--- config.mk ---
export PLATFORM = asap7
export DESIGN_NAME = dmem_responder
export DESIGN_NICKNAME = d
export VERILOG_FILES = /design/src/rtl/dmem_responder.sv
export SDC_FILE = /design/constraint.sdc
export NUM_CORES = 2
export LEC_CHECK = 0
export BUFFER_PORTS_ARGS = -buffer_cell BUFx4_ASAP7_75t_R
export CORE_AREA = 3 3 58.7 81.2
export CORNER = BC
export CTS_CLUSTER_DIAMETER = 20
export DETAILED_ROUTE_END_ITERATION = 8
export DIE_AREA = 0 0 61.7 84.2
export GPL_ROUTABILITY_DRIVEN = 1
export PLACE_DENSITY = 0.58
export REMOVE_ABC_BUFFERS = 1
export SYNTH_ARGS = -nofsm -noshare
export SYNTH_HDL_FRONTEND = slang
export SYNTH_SLANG_ARGS = --single-unit
--- constraint.sdc ---
# times in ps, capacitances in fF
create_clock -name clk -period 359 [get_ports clk]
set_input_delay 0 -clock clk [delete_from_list [all_inputs] [get_ports clk]]
set_output_delay 0 -clock clk [all_outputs]
set_load 1 [all_outputs]
--- src/rtl/dmem_responder.sv ---
// Data-memory target for the processor load/store path: one request at a time,
// WAIT wait states, byte/half/word little-endian lanes, misalign/range errors.
module dmem_responder #(
    parameter int unsigned DEPTH = 64,
    parameter int unsigned WAIT  = 2
) (
    input  logic        clk,
    input  logic        rst,
    input  logic        req,
    input  logic        we,
    input  logic [1:0]  size,
    input  logic [31:0] addr,
    input  logic [31:0] wdata,
    output logic        busy,
    output logic        ack,
    output logic        err,
    output logic [31:0] rdata,
    output logic [1:0]  dbg_state_o
);
    localparam int unsigned AW = $clog2(DEPTH);

    // Handshake: req is taken on any rising edge where busy=0; busy then stays
    // high until the single-cycle ack (with err) has been presented.
    typedef enum logic [1:0] {
        S_IDLE = 2'd0,
        S_WAIT = 2'd1,
        S_RESP = 2'd2
    } state_t;

    state_t      state_q, state_d;
    logic [3:0]  cnt_q, cnt_d;
    logic        we_q;
    logic [1:0]  size_q;
    logic [31:0] addr_q, wdata_q;
    logic        err_q, err_d;
    logic [31:0] rdata_q, rdata_d;
    logic [31:0] mem [DEPTH];

    logic        accept, commit;
    logic        cur_we;
    logic [1:0]  cur_size, lane;
    logic [31:0] cur_addr, cur_wdata;
    logic [AW-1:0] idx;
    logic        acc_err;
    logic [3:0]  be;
    logic [31:0] wd_rep, rd_word, rd_shift, ld_data;

    always_ff @(posedge clk or negedge rst) begin
        if (!rst) state_q <= S_IDLE;
        else      state_q <= state_d;
    end

    always_comb begin
        state_d = state_q;
        cnt_d   = cnt_q;
        unique case (state_q)
            S_IDLE: begin
                if (req) begin
                    if (WAIT > 0) begin
                        state_d = S_WAIT;
                        cnt_d   = 4'(WAIT);
                    end else begin
                        state_d = S_RESP;
                    end
                end
            end
            S_WAIT: begin
                cnt_d = cnt_q - 4'd1;
                if (cnt_q == 4'd1) state_d = S_RESP;
            end
            S_RESP:  state_d = S_IDLE;
            default: state_d = S_IDLE;
        endcase
    end

    always_comb begin
        busy        = (state_q != S_IDLE);
        ack         = (state_q == S_RESP);
        err         = (state_q == S_RESP) && err_q;
        rdata       = rdata_q;
        dbg_state_o = state_q;
    end

    // With WAIT=0 the access commits on the accept edge, so the live inputs
    // stand in for the not-yet-latched copy while idle.
    always_comb begin
        accept    = (state_q == S_IDLE) && req;
        commit    = rst && (state_d == S_RESP) && (state_q != S_RESP);
        cur_we    = (state_q == S_IDLE) ? we    : we_q;
        cur_size  = (state_q == S_IDLE) ? size  : size_q;
        cur_addr  = (state_q == S_IDLE) ? addr  : addr_q;
        cur_wdata = (state_q == S_IDLE) ? wdata : wdata_q;
        idx       = cur_addr[AW+1:2];
        lane      = cur_addr[1:0];
        acc_err   = (cur_size == 2'b11)
                  || ((cur_size == 2'b01) && lane[0])
                  || ((cur_size == 2'b10) && (lane != 2'b00))
                  || (|cur_addr[31:AW+2]);
        be        = 4'b1111;
        wd_rep    = cur_wdata;
        if (cur_size == 2'b00) begin
            be     = 4'b0001 << lane;
            wd_rep = {4{cur_wdata[7:0]}};
        end else if (cur_size == 2'b01) begin
            be     = lane[1] ? 4'b1100 : 4'b0011;
            wd_rep = {2{cur_wdata[15:0]}};
        end
        rd_word  = mem[idx];
        rd_shift = rd_word >> {lane, 3'b000};
        unique case (cur_size)
            2'b00:   ld_data = {24'd0, rd_shift[7:0]};
            2'b01:   ld_data = {16'd0, rd_shift[15:0]};
            default: ld_data = rd_word;
        endcase
        err_d   = commit ? acc_err : err_q;
        rdata_d = (commit && !cur_we && !acc_err) ? ld_data : rdata_q;
    end

    always_ff @(posedge clk or negedge rst) begin
        if (!rst) begin
            cnt_q   <= 4'd0;
            we_q    <= 1'b0;
            size_q  <= 2'b00;
            addr_q  <= 32'd0;
            wdata_q <= 32'd0;
            err_q   <= 1'b0;
            rdata_q <= 32'd0;
        end else begin
            cnt_q   <= cnt_d;
            err_q   <= err_d;
            rdata_q <= rdata_d;
            if (accept) begin
                we_q    <= we;
                size_q  <= size;
                addr_q  <= addr;
                wdata_q <= wdata;
            end
        end
    end

    // Array survives reset; only committed, error-free stores touch it.
    always_ff @(posedge clk) begin
        if (commit && cur_we && !acc_err) begin
            for (int b = 0; b < 4; b++) begin
                if (be[b]) mem[idx][8*b +: 8] <= wd_rep[8*b +: 8];
            end
        end
    end

endmodule
--- asap7_excerpts/config.mk ---
# Some lines of asap7/config.mk
# A value set with ?= is a default, which the design's own settings replace.
export DONT_USE_CELLS          = *x1p*_ASAP7* *xp*_ASAP7*
export DONT_USE_CELLS          += SDF* ICG*
export IO_PLACER_H             ?= M4
export IO_PLACER_V             ?= M5
export PLACE_DENSITY ?= 0.60
export MIN_ROUTING_LAYER       ?= M2
export MIN_CLK_ROUTING_LAYER   ?= M4
export MAX_ROUTING_LAYER       ?= M7
--- asap7_excerpts/tech.lef ---
# Some lines of asap7/lef/asap7_tech_1x_201209.lef
LAYER M2
  TYPE ROUTING ;
  DIRECTION HORIZONTAL ;
  WIDTH 0.018 ;
  PITCH 0.045 0.036 ;
END M2
LAYER M3
  TYPE ROUTING ;
  DIRECTION VERTICAL ;
  PITCH 0.036 ;
  WIDTH 0.018 ;
END M3
LAYER M4
  TYPE ROUTING ;
  DIRECTION HORIZONTAL ;
  PITCH 0.048 ;
  WIDTH 0.024 ;
END M4
LAYER M5
  TYPE ROUTING ;
  DIRECTION VERTICAL ;
  PITCH 0.048 ;
  WIDTH 0.024 ;
END M5
LAYER M6
  TYPE ROUTING ;
  DIRECTION HORIZONTAL ;
  PITCH 0.064 ;
  WIDTH 0.032 ;
END M6
LAYER M7
  TYPE ROUTING ;
  DIRECTION VERTICAL ;
  PITCH 0.064 ;
  WIDTH 0.032 ;
  TYPE ROUTING ;
  DIRECTION VERTICAL ;
END M7
# Some lines of asap7/lef/asap7sc7p5t_28_R_1x_220121a.lef
SITE asap7sc7p5t
  CLASS CORE ;
  SIZE 0.054 BY 0.270 ;
END asap7sc7p5t
--- asap7_excerpts/setRC.tcl ---
# Some lines of asap7/setRC.tcl
# kohm/um and fF/um, for estimates until the routed wires are extracted.
set_layer_rc -layer M2 -resistance 4.62311E-02 -capacitance 1.84542E-01
set_layer_rc -layer M3 -resistance 3.63251E-02 -capacitance 1.53955E-01
set_layer_rc -layer M4 -resistance 2.03083E-02 -capacitance 1.89434E-01
set_layer_rc -layer M5 -resistance 1.93005E-02 -capacitance 1.71593E-01
set_layer_rc -layer M6 -resistance 1.18619E-02 -capacitance 1.76146E-01
set_layer_rc -layer M7 -resistance 1.25311E-02 -capacitance 1.47030E-01
set_wire_rc -signal -resistance 3.23151E-02 -capacitance 1.73323E-01
set_wire_rc -clock -resistance 5.13971E-02 -capacitance 1.44549E-01
--- asap7_excerpts/cells.lib ---
/* Excerpt of the cell library that the flow read, with its values unchanged. It holds, for a
   selection of cell families, the type with the most total area after synthesis. Some cells of the
   worst setup path after layout are included. Some of that path's arcs have their delay table, in
   full. Where several tables fit an arc's edges, the slowest sets its delay; tables that set no
   delay on this path are left out. All files have the units and conditions of the first. Other
   cells, attributes and tables are omitted. */
/* asap7/lib/NLDM/asap7sc7p5t_AO_RVT_FF_nldm_211120.lib.gz */
library (asap7sc7p5t_AO_RVT_FF_nldm_211120) {
  delay_model : table_lookup;
  capacitive_load_unit (1,ff);
  leakage_power_unit : "1pW";
  time_unit : "1ps";
  voltage_unit : "1V";
  nom_temperature : 0;
  nom_voltage : 0.77;
  operating_conditions (PVT_0P77V_0C) {
    process : 1;
    temperature : 0;
    voltage : 0.77;
  }
  lu_table_template (delay_template_7x7_x1) {
    variable_1 : input_net_transition;
    variable_2 : total_output_net_capacitance;
  }
  cell (AO31x2_ASAP7_75t_R) {
    area : 0.23328;
    pin (Y) {
      direction : output;
      function : "(A1 * A2 * A3) + (B)";
      max_capacitance : 92.16;
      timing () {
        related_pin : "B";
        timing_sense : positive_unate;
        timing_type : combinational;
        when : "(A1 * A2 * !A3)";
        cell_fall (delay_template_7x7_x1) {
          index_1 ("5, 10, 20, 40, 80, 160, 320");
          index_2 ("1.44, 2.88, 5.76, 11.52, 23.04, 46.08, 92.16");
          values ( \
            "14.5239, 16.7646, 20.5814, 27.5484, 41.0318, 67.8102, 121.284", \
            "16.0038, 18.3179, 22.2079, 29.0265, 42.5144, 69.3048, 122.772", \
            "18.9948, 21.2058, 25.0431, 32.0202, 45.5088, 72.293, 125.77", \
            "23.1877, 25.4902, 29.376, 36.486, 50.0239, 76.8139, 130.291", \
            "28.5041, 30.928, 34.9138, 41.9783, 55.5728, 82.4799, 135.96", \
            "35.1331, 37.7998, 41.9181, 49.0482, 62.5524, 89.4503, 143.13", \
            "42.8526, 45.8285, 50.4426, 57.7602, 71.2877, 98.0587, 151.612" \
          );
        }
      }
    }
    pin (A1) {
      direction : input;
      capacitance : 1.23661;
    }
    pin (A2) {
      direction : input;
      capacitance : 1.15767;
    }
    pin (A3) {
      direction : input;
      capacitance : 1.1476;
    }
    pin (B) {
      direction : input;
      capacitance : 0.995971;
    }
  }
}
/* asap7/lib/NLDM/asap7sc7p5t_INVBUF_RVT_FF_nldm_220122.lib.gz */
library (asap7sc7p5t_INVBUF_RVT_FF_nldm_211120) {
  lu_table_template (delay_template_7x7_x1) {
    variable_1 : input_net_transition;
    variable_2 : total_output_net_capacitance;
  }
  cell (BUFx2_ASAP7_75t_R) {
    area : 0.0729;
    leakage_power () {
      value : 86.9786;
    }
    pin (Y) {
      direction : output;
      function : "A";
      max_capacitance : 92.16;
    }
    pin (A) {
      direction : input;
      capacitance : 0.577042;
    }
  }
  cell (BUFx3_ASAP7_75t_R) {
    area : 0.08748;
    pin (Y) {
      direction : output;
      function : "A";
      max_capacitance : 92.16;
      timing () {
        related_pin : "A";
        timing_sense : positive_unate;
        timing_type : combinational;
        cell_fall (delay_template_7x7_x1) {
          index_1 ("5, 10, 20, 40, 80, 160, 320");
          index_2 ("1.44, 2.88, 5.76, 11.52, 23.04, 46.08, 92.16");
          values ( \
            "12.1753, 13.7857, 16.5021, 21.2998, 30.376, 48.2728, 83.9723", \
            "13.7892, 15.4008, 18.1104, 22.91, 31.9999, 49.9048, 85.5989", \
            "16.8735, 18.4813, 21.196, 26.0084, 35.091, 52.977, 88.6855", \
            "21.4569, 23.1935, 26.0286, 30.9357, 40.0614, 57.9568, 93.6266", \
            "27.9178, 29.7985, 32.795, 37.8172, 47.0131, 64.9496, 100.498", \
            "36.7644, 38.8452, 42.1467, 47.4446, 56.6964, 74.5096, 110.114", \
            "49.6091, 51.953, 55.6697, 61.3955, 71.0156, 88.8578, 124.479" \
          );
        }
      }
    }
    pin (A) {
      direction : input;
      capacitance : 0.693513;
    }
  }
}
/* asap7/lib/NLDM/asap7sc7p5t_OA_RVT_FF_nldm_211120.lib.gz */
library (asap7sc7p5t_OA_RVT_FF_nldm_211120) {
  cell (OA21x2_ASAP7_75t_R) {
    area : 0.10206;
    leakage_power () {
      value : 118.393;
    }
    pin (Y) {
      direction : output;
      function : "(A1 * B) + (A2 * B)";
      max_capacitance : 92.16;
    }
    pin (A1) {
      direction : input;
      capacitance : 0.618357;
    }
    pin (A2) {
      direction : input;
      capacitance : 0.64849;
    }
    pin (B) {
      direction : input;
      capacitance : 0.636321;
    }
  }
}
/* asap7/lib/NLDM/asap7sc7p5t_SIMPLE_RVT_FF_nldm_211120.lib.gz */
library (asap7sc7p5t_SIMPLE_RVT_FF_nldm_250407) {
  lu_table_template (delay_template_7x7) {
    variable_1 : input_net_transition;
    variable_2 : total_output_net_capacitance;
  }
  cell (NAND2x1_ASAP7_75t_R) {
    area : 0.08748;
    cell_leakage_power : 73.0228;
    leakage_power () {
      value : 73.0228;
    }
    pin (Y) {
      direction : output;
      function : "(!A) + (!B)";
      max_capacitance : 46.08;
    }
    pin (A) {
      direction : input;
      capacitance : 1.07898;
    }
    pin (B) {
      direction : input;
      capacitance : 1.08055;
    }
  }
  cell (OR4x1_ASAP7_75t_R) {
    area : 0.10206;
    pin (Y) {
      direction : output;
      function : "(A) + (B) + (C) + (D)";
      max_capacitance : 46.08;
      timing () {
        related_pin : "B";
        timing_sense : positive_unate;
        timing_type : combinational;
        cell_fall (delay_template_7x7) {
          index_1 ("5, 10, 20, 40, 80, 160, 320");
          index_2 ("0.72, 1.44, 2.88, 5.76, 11.52, 23.04, 46.08");
          values ( \
            "23.7375, 26.6206, 31.3224, 39.2383, 53.3601, 80.29, 133.599", \
            "24.6858, 27.5613, 32.2623, 40.1823, 54.3012, 81.2437, 134.549", \
            "26.8262, 29.6945, 34.3977, 42.3257, 56.4516, 83.3903, 136.705", \
            "30.6761, 33.656, 38.4304, 46.4657, 60.6175, 87.5741, 140.866", \
            "36.7553, 39.7957, 44.6894, 52.8877, 67.3359, 94.4555, 147.783", \
            "47.0093, 50.2154, 55.2873, 63.6032, 78.1147, 105.36, 159.013", \
            "63.9752, 67.4709, 72.9623, 81.5975, 96.3486, 123.581, 177.147" \
          );
        }
      }
    }
    pin (A) {
      direction : input;
      capacitance : 0.65693;
    }
    pin (B) {
      direction : input;
      capacitance : 0.613645;
    }
    pin (C) {
      direction : input;
      capacitance : 0.612334;
    }
    pin (D) {
      direction : input;
      capacitance : 0.630443;
    }
  }
}
/* asap7/lib/NLDM/asap7sc7p5t_SEQ_RVT_FF_nldm_220123.lib */
library (asap7sc7p5t_SEQ_RVT_FF_nldm_220123) {
  cell (DFFHQNx1_ASAP7_75t_R) {
    area : 0.2916;
    leakage_power () {
      value : 150.698;
    }
    pin (QN) {
      direction : output;
      function : "IQN";
      max_capacitance : 46.08;
    }
    pin (CLK) {
      direction : input;
      capacitance : 0.52201;
    }
    pin (D) {
      direction : input;
      capacitance : 0.62135;
    }
    ff (IQN,IQNN) {
      clocked_on : "CLK";
      next_state : "!D";
    }
  }
}
Cells and area after synthesis, for the excerpt's cell types.
Instances and area: DFFHQNx1 (number 2048, area of all instances 597.197 um^2); OA21x2 (number 2132, area of all instances 217.592 um^2); NAND2x1 (number 2094, area of all instances 183.183 um^2); BUFx2 (number 747, area of all instances 54.456 um^2); BUFx3 (number 207, area of all instances 18.108 um^2); OR4x1 (number 109, area of all instances 11.125 um^2); AO31x2 (number 10, area of all instances 2.333 um^2); other types (38) (number 3473, area of all instances 430.066 um^2); all cells (number 10820, area of all instances 1514.060 um^2).

Worst setup path after layout, arc by arc. Loads are pin plus wire capacitance. Wire resistance can move a delay away from a plain table lookup.

Path kind: reg-to-reg. Clock arrival at the launching flip-flop: 100.5 ps.

Arcs: DFFASRHQNx1 (arc CLK->QN, edge in and out rise->fall, wire delay to the input 0.0 ps, slew at the input 15.8 ps, fanout 3, load 2.54 fF, cell delay 48.4 ps); BUFx3 (arc A->Y, edge in and out fall->fall, wire delay to the input 0.1 ps, slew at the input 25.4 ps, fanout 2, load 4.15 fF, cell delay 20.9 ps); NAND3x2 (arc B->Y, edge in and out fall->rise, wire delay to the input 0.3 ps, slew at the input 11.1 ps, fanout 7, load 10.19 fF, cell delay 23.3 ps); BUFx6f (arc A->Y, edge in and out rise->rise, wire delay to the input 0.5 ps, slew at the input 43.7 ps, fanout 6, load 11.82 fF, cell delay 21.0 ps); BUFx6f (arc A->Y, edge in and out rise->rise, wire delay to the input 7.6 ps, slew at the input 29.2 ps, fanout 30, load 28.17 fF, cell delay 18.4 ps); AND3x1 (arc B->Y, edge in and out rise->rise, wire delay to the input 29.8 ps, slew at the input 96.9 ps, fanout 1, load 1.02 fF, cell delay 28.6 ps); AOI221x1 (arc C->Y, edge in and out rise->fall, wire delay to the input 0.0 ps, slew at the input 12.3 ps, fanout 1, load 1.68 fF, cell delay 13.5 ps); OR4x1 (arc D->Y, edge in and out fall->fall, wire delay to the input 0.3 ps, slew at the input 28.2 ps, fanout 1, load 3.19 fF, cell delay 36.8 ps); AO32x1 (arc B1->Y, edge in and out fall->fall, wire delay to the input 1.2 ps, slew at the input 23.8 ps, fanout 1, load 2.90 fF, cell delay 32.1 ps); OR4x1 (arc B->Y, edge in and out fall->fall, wire delay to the input 1.0 ps, slew at the input 20.0 ps, fanout 3, load 3.20 fF, cell delay 35.0 ps); AO22x1 (arc A1->Y, edge in and out fall->fall, wire delay to the input 0.6 ps, slew at the input 23.4 ps, fanout 1, load 1.04 fF, cell delay 23.5 ps); AO31x2 (arc B->Y, edge in and out fall->fall, wire delay to the input 0.0 ps, slew at the input 10.3 ps, fanout 1, load 1.00 fF, cell delay 15.4 ps); OA21x2 (arc A1->Y, edge in and out fall->fall, wire delay to the input 0.1 ps, slew at the input 6.3 ps, fanout 1, load 0.89 fF, cell delay 16.3 ps).

Arrival time: 475.3 ps. Data required time: 453.3 ps. Path slack: -22.1 ps.

==> impl_metrics.prom <==
# TYPE chip_impl_metric gauge
chip_impl_metric{name="final_layout_size_suffix_gt1_share",unit="%"} 41.8
chip_impl_metric{name="critical_path.max_stage_delay",unit="ps"} 48
chip_impl_metric{name="setup_ws",unit="ps"} -22.1
chip_impl_metric{name="report.final.setup_viol",unit=""} 1355
chip_impl_metric{name="worst_hold_path.num_cells",unit=""} 12
chip_impl_metric{name="clk_latency",unit="ps"} 106
chip_impl_metric{name="cts_buffers",unit=""} 102
chip_impl_metric{name="sw_ratio",unit="%"} 40.3
chip_impl_metric{name="leakage",unit="nW"} 1270
chip_impl_metric{name="seq_power_share",unit="%"} 24.5
chip_impl_metric{name="cellInternalPower",unit="mW"} 22.7
chip_impl_metric{name="post_synth_num_cell_types",unit=""} 45
chip_impl_metric{name="vias_per_cell",unit=""} 8.82
chip_impl_metric{name="routed-via-count",unit=""} 112000
chip_impl_metric{name="syn_area",unit="µm²"} 1510
chip_impl_metric{name="worst_setup_hold_path_clk_slew",unit="ps"} 16
chip_impl_metric{name="worst_path_arrival_time",unit="ps"} 475
chip_impl_metric{name="final_instance_area",unit="µm²"} 1700
chip_impl_metric{name="post-dp-hpwl",unit="mm"} 32.1
chip_impl_metric{name="drt_wl_total",unit="mm"} 46.7
chip_impl_metric{name="floorplan.io_pins",unit=""} 107
chip_impl_metric{name="remaining_drc_errors",unit=""} 0
chip_impl_info{name="synth_commonest_cells",value="OA21x2_ASAP7_75t_R (2132), NAND2x1_ASAP7_75t_R (2094), DFFHQNx1_ASAP7_75t_R (2048)"} 1
chip_impl_metric{name="max_slew.worst_pin.slew",unit="ps"} 239
chip_impl_metric{name="setup_tns",unit="ps"} -7939
chip_impl_metric{name="timing.critical_path.required",unit="ps"} 453
chip_impl_metric{name="synth_top_cell_area_share",unit="%"} 39.4
chip_impl_metric{name="hold_violations",unit=""} 0
chip_impl_metric{name="ant_nets",unit=""} 0
chip_impl_metric{name="dr.first_iter.drc_count",unit=""} 2464
chip_impl_metric{name="maximum_number_of_pins_on_one_net_before_global_route_repair",unit=""} 65
chip_impl_metric{name="die_width",unit="µm"} 61.7
chip_impl_metric{name="finalWorstPathRequiredPeriod",unit="ps"} 381
chip_impl_metric{name="power.clock.fraction",unit="%"} 21.7
chip_impl_info{name="yosys.area.top_type",value="DFFHQNx1_ASAP7_75t_R"} 1
chip_impl_metric{name="fmax",unit="MHz"} 2620
chip_impl_info{name="critPathKind",value="reg -> reg"} 1
chip_impl_info{name="worstHoldStart",value="wdata[22]"} 1
chip_impl_metric{name="drt_first_pass_iters",unit=""} 6
chip_impl_info{name="reg2reg_to",value="rdata[1]"} 1
chip_impl_info{name="yosys_most_used_dff",value="DFFHQNx1_ASAP7_75t_R"} 1
chip_impl_metric{name="worst-r2r-setup-slack",unit="ps"} -22
chip_impl_metric{name="grt_pass1_wl",unit="mm"} 64.6
chip_impl_metric{name="post_synth.cell_area_avg",unit="µm²"} 0.140
chip_impl_metric{name="fillers",unit=""} 19000
chip_impl_metric{name="die_h",unit="µm"} 84.2
chip_impl_metric{name="power.ir.vdd_worst",unit="µV"} 8740
chip_impl_metric{name="starting_density_of_the_core",unit="%"} 35.0
chip_impl_metric{name="crit_fanout",unit=""} 30
chip_impl_metric{name="grt_pass1_vias",unit=""} 95300
chip_impl_info{name="hold_worst_path_end",value="wdata_q[22]"} 1
chip_impl_metric{name="detailed_place.area",unit="µm²"} 1550
chip_impl_info{name="unrepaired_setup_endpoints_after_global_routing",value="true"} 1
chip_impl_metric{name="asyncSetResetFlopFracSynth",unit="%"} 4.92
chip_impl_metric{name="fin_skew",unit="ps"} 21.8
chip_impl_metric{name="ys.warnings.count",unit=""} 1
chip_impl_info{name="status",value="complete, but fails checks"} 1
chip_impl_metric{name="globalRouteTotalUtil",unit="%"} 10.2
chip_impl_metric{name="yosysSeqAreaShare",unit="%"} 42.1
chip_impl_metric{name="r2r.worst_path.cells",unit=""} 12
chip_impl_metric{name="routabilityCongestion",unit=""} 0.613
chip_impl_metric{name="seqCellArea",unit="µm²"} 637
chip_impl_metric{name="final.period_utilization",unit="%"} 106
chip_impl_metric{name="grt.overflow.total",unit=""} 0
chip_impl_metric{name="cap_viol_max_count",unit=""} 0
chip_impl_metric{name="placement.io_buffers",unit=""} 106
chip_impl_metric{name="syn2layout_area_growth",unit="%"} 12.2
chip_impl_metric{name="dp.cells",unit=""} 11600
chip_impl_metric{name="drt-wirelength-per-cell",unit="µm"} 3.68
chip_impl_info{name="critPathCaptureType",value="flop"} 1
chip_impl_metric{name="share_comb_of_total_power",unit="%"} 53.8
chip_impl_metric{name="final-max-slew-violation-count",unit=""} 0
chip_impl_info{name="min_path_type",value="in -> reg"} 1
chip_impl_info{name="crit_path_start_kind",value="flop"} 1
chip_impl_metric{name="numClockSinks",unit=""} 2154
chip_impl_metric{name="net_load_switching_power",unit="mW"} 15.3
chip_impl_metric{name="ctsHtreeMaxLevel",unit=""} 3
chip_impl_metric{name="finish.cell_count_without_fillers",unit=""} 12700
chip_impl_metric{name="max_slew_margin",unit="%"} 25.4
chip_impl_info{name="post-synth-top-count-cell",value="OA21x2_ASAP7_75t_R"} 1
chip_impl_metric{name="die_area",unit="µm²"} 5200
chip_impl_info{name="clockRootBuffer",value="BUFx16f_ASAP7_75t_R"} 1
chip_impl_metric{name="multi_input_gate_area",unit="µm²"} 752
chip_impl_metric{name="nets",unit=""} 11800
chip_impl_info{name="tritoncts",value="done"} 1
chip_impl_info{name="crit-reg2reg-launch",value="dbg_state_o[1]"} 1
chip_impl_metric{name="netlist_instances",unit=""} 10800
chip_impl_metric{name="clock_tree.buffer_depth",unit=""} 3
chip_impl_info{name="synth_area_leaders",value="DFFHQNx1_ASAP7_75t_R (39%), OA21x2_ASAP7_75t_R (14%), NAND2x1_ASAP7_75t_R (12%)"} 1
chip_impl_metric{name="pwr_density_cell",unit="nW/µm²"} 22400
chip_impl_metric{name="placementRows",unit=""} 288
chip_impl_info{name="path_cells",value="BUFx3 -> NAND3x2 -> BUFx6f -> BUFx6f -> AND3x1 -> AOI221x1 -> OR4x1 -> AO32x1 -> OR4x1 -> AO22x1 -> AO31x2 -> OA21x2"} 1
chip_impl_info{name="failed_checks",value="setup timing"} 1
chip_impl_metric{name="place_worst_setup_slack",unit="ps"} -14.6
chip_impl_metric{name="insertedDiodeCount",unit=""} 0
chip_impl_metric{name="totalPowerFinal",unit="mW"} 38.0
chip_impl_metric{name="core-area",unit="µm²"} 4330
chip_impl_info{name="slowest_stage",value="DFFASRHQNx1_ASAP7_75t_R"} 1
chip_impl_metric{name="synthesis_stage_register_bit_count",unit=""} 2154
==> power groups by stage <==
| stage | registers (mW) | logic [mW] | clock network [mW] |
|---|---|---|---|
| after detailed placement | 9.64 | 18.8 | 0 |
| after CTS | 9.32 | 19.9 | 8.29 |
| final | 9.32 | 20.4 | 8.23 |
| after global routing | 9.30 | 20.9 | 8.51 |
| after global placement | 9.64 | 18.9 | 0 |
| after floorplan | 9.65 | 13.2 | 0 |
==> state kept, by name, indices dropped and copies added (netlist names) <==
name,count
wdata_q,32
we_q,1
addr_q,32
rdata,32
cnt_q,4
dbg_state_o,2
mem,2048
size_q,2
err_q,1
==> routing by layer <==
layer	wire length, µm	part of all wire [%]	global-route usage, %
M5	1730	3.7	2.55
M4	4380	9.4	1.99
M6	6	0.013	0.00469
M2	16300	35	22.0
M3	24200	52	22.4
M7	47	0.10	0.0653
==> kinds of logic after synthesis <==
kind of cell	after synthesis	synth area share, %
AND/OR/NAND/NOR	3438	20.2
buffers and inverters	1385	8.49
flip-flops	2154	42.1
AO/OA/AOI/OAI	3842	29.2
other	1	0.00289
==> metrics by stage <==
stage	hold WS, ps	utilization (%)
finish	36.2	39.2
global route	24.3	39.2
CTS	0.0894	38.9
detailed placement	21.6	35.9
global placement	21.1	35.9
floorplan	-16.9	-
==> worst max-delay path, delay by kind of cell, from the launching register on <==
kind	cells	cell delay (ps)
compound gates	5	101
buf+inv	3	60
simple gates	4	124
flops	1	48
==> final cells by class <==
cell class	count	area share, %
Clock buffer	154	3.34
Clock inverter	35	0.298
Inverter	67	0.177
Multi-Input combinational cell	7280	44.3
Sequential cell	2154	37.5
Tap cell	866	1.49
Tie cell	106	0.273
Timing Repair Buffer	2027	12.6
Timing Repair inverter	1	0.00601
==> timing repair <==
action	in CTS	in global routing
pin swaps	48	106
resized for setup	178	104
cloned	24	15
hold buffers	708	0
endpoints found under the setup margin	520	1385
hold endpoints to repair	2145	0
setup buffers	53	68
==> placed cells by master (no fill, tap or decap), types with 38 or more instances in the layout <==
master | synthesis | final
OA21x2_ASAP7_75t_R | 2132 | 2132
NAND2x1_ASAP7_75t_R | 2094 | 2092
DFFHQNx1_ASAP7_75t_R | 2048 | 2048
BUFx2_ASAP7_75t_R | 747 | 722
BUFx3_ASAP7_75t_R | 207 | 545
BUFx6f_ASAP7_75t_R | 363 | 544
AO21x1_ASAP7_75t_R | 556 | 541
OR3x1_ASAP7_75t_R | 526 | 516
AND3x1_ASAP7_75t_R | 378 | 369
OA22x2_ASAP7_75t_R | 250 | 250
OAI22x1_ASAP7_75t_R | 165 | 165
AO22x1_ASAP7_75t_R | 152 | 148
AND4x1_ASAP7_75t_R | 132 | 119
BUFx24_ASAP7_75t_R | 0 | 119
BUFx4_ASAP7_75t_R | 0 | 116
DFFASRHQNx1_ASAP7_75t_R | 106 | 106
TIEHIx1_ASAP7_75t_R | 1 | 106
AOI22x1_ASAP7_75t_R | 104 | 104
OR4x1_ASAP7_75t_R | 109 | 98
NOR2x1_ASAP7_75t_R | 98 | 98
AO221x1_ASAP7_75t_R | 81 | 78
AOI21x1_ASAP7_75t_R | 70 | 70
AO211x2_ASAP7_75t_R | 70 | 70
BUFx12f_ASAP7_75t_R | 0 | 69
INVx1_ASAP7_75t_R | 66 | 66
OA222x2_ASAP7_75t_R | 51 | 51
BUFx4f_ASAP7_75t_R | 1 | 50
AOI221x1_ASAP7_75t_R | 49 | 49
AOI211x1_ASAP7_75t_R | 48 | 48
OA211x2_ASAP7_75t_R | 38 | 38
==> worst max-delay path by stage <==
| stage | start | end | slack (ps) | cells after the start |
|---|---|---|---|---|
| finish | dbg_state_o[1] | rdata[1] | -22 | 12 |
| global route | dbg_state_o[1] | rdata[17] | -19 | 16 |
| CTS | dbg_state_o[0] | mem[22][16] | -8 | 13 |
| detailed placement | dbg_state_o[1] | rdata[0] | -15 | 14 |
| global placement | dbg_state_o[0] | rdata[6] | -16 | 13 |
| floorplan | dbg_state_o[0] | rdata[3] | -2801 | 9 |
Power figures use the tool's default switching activity.
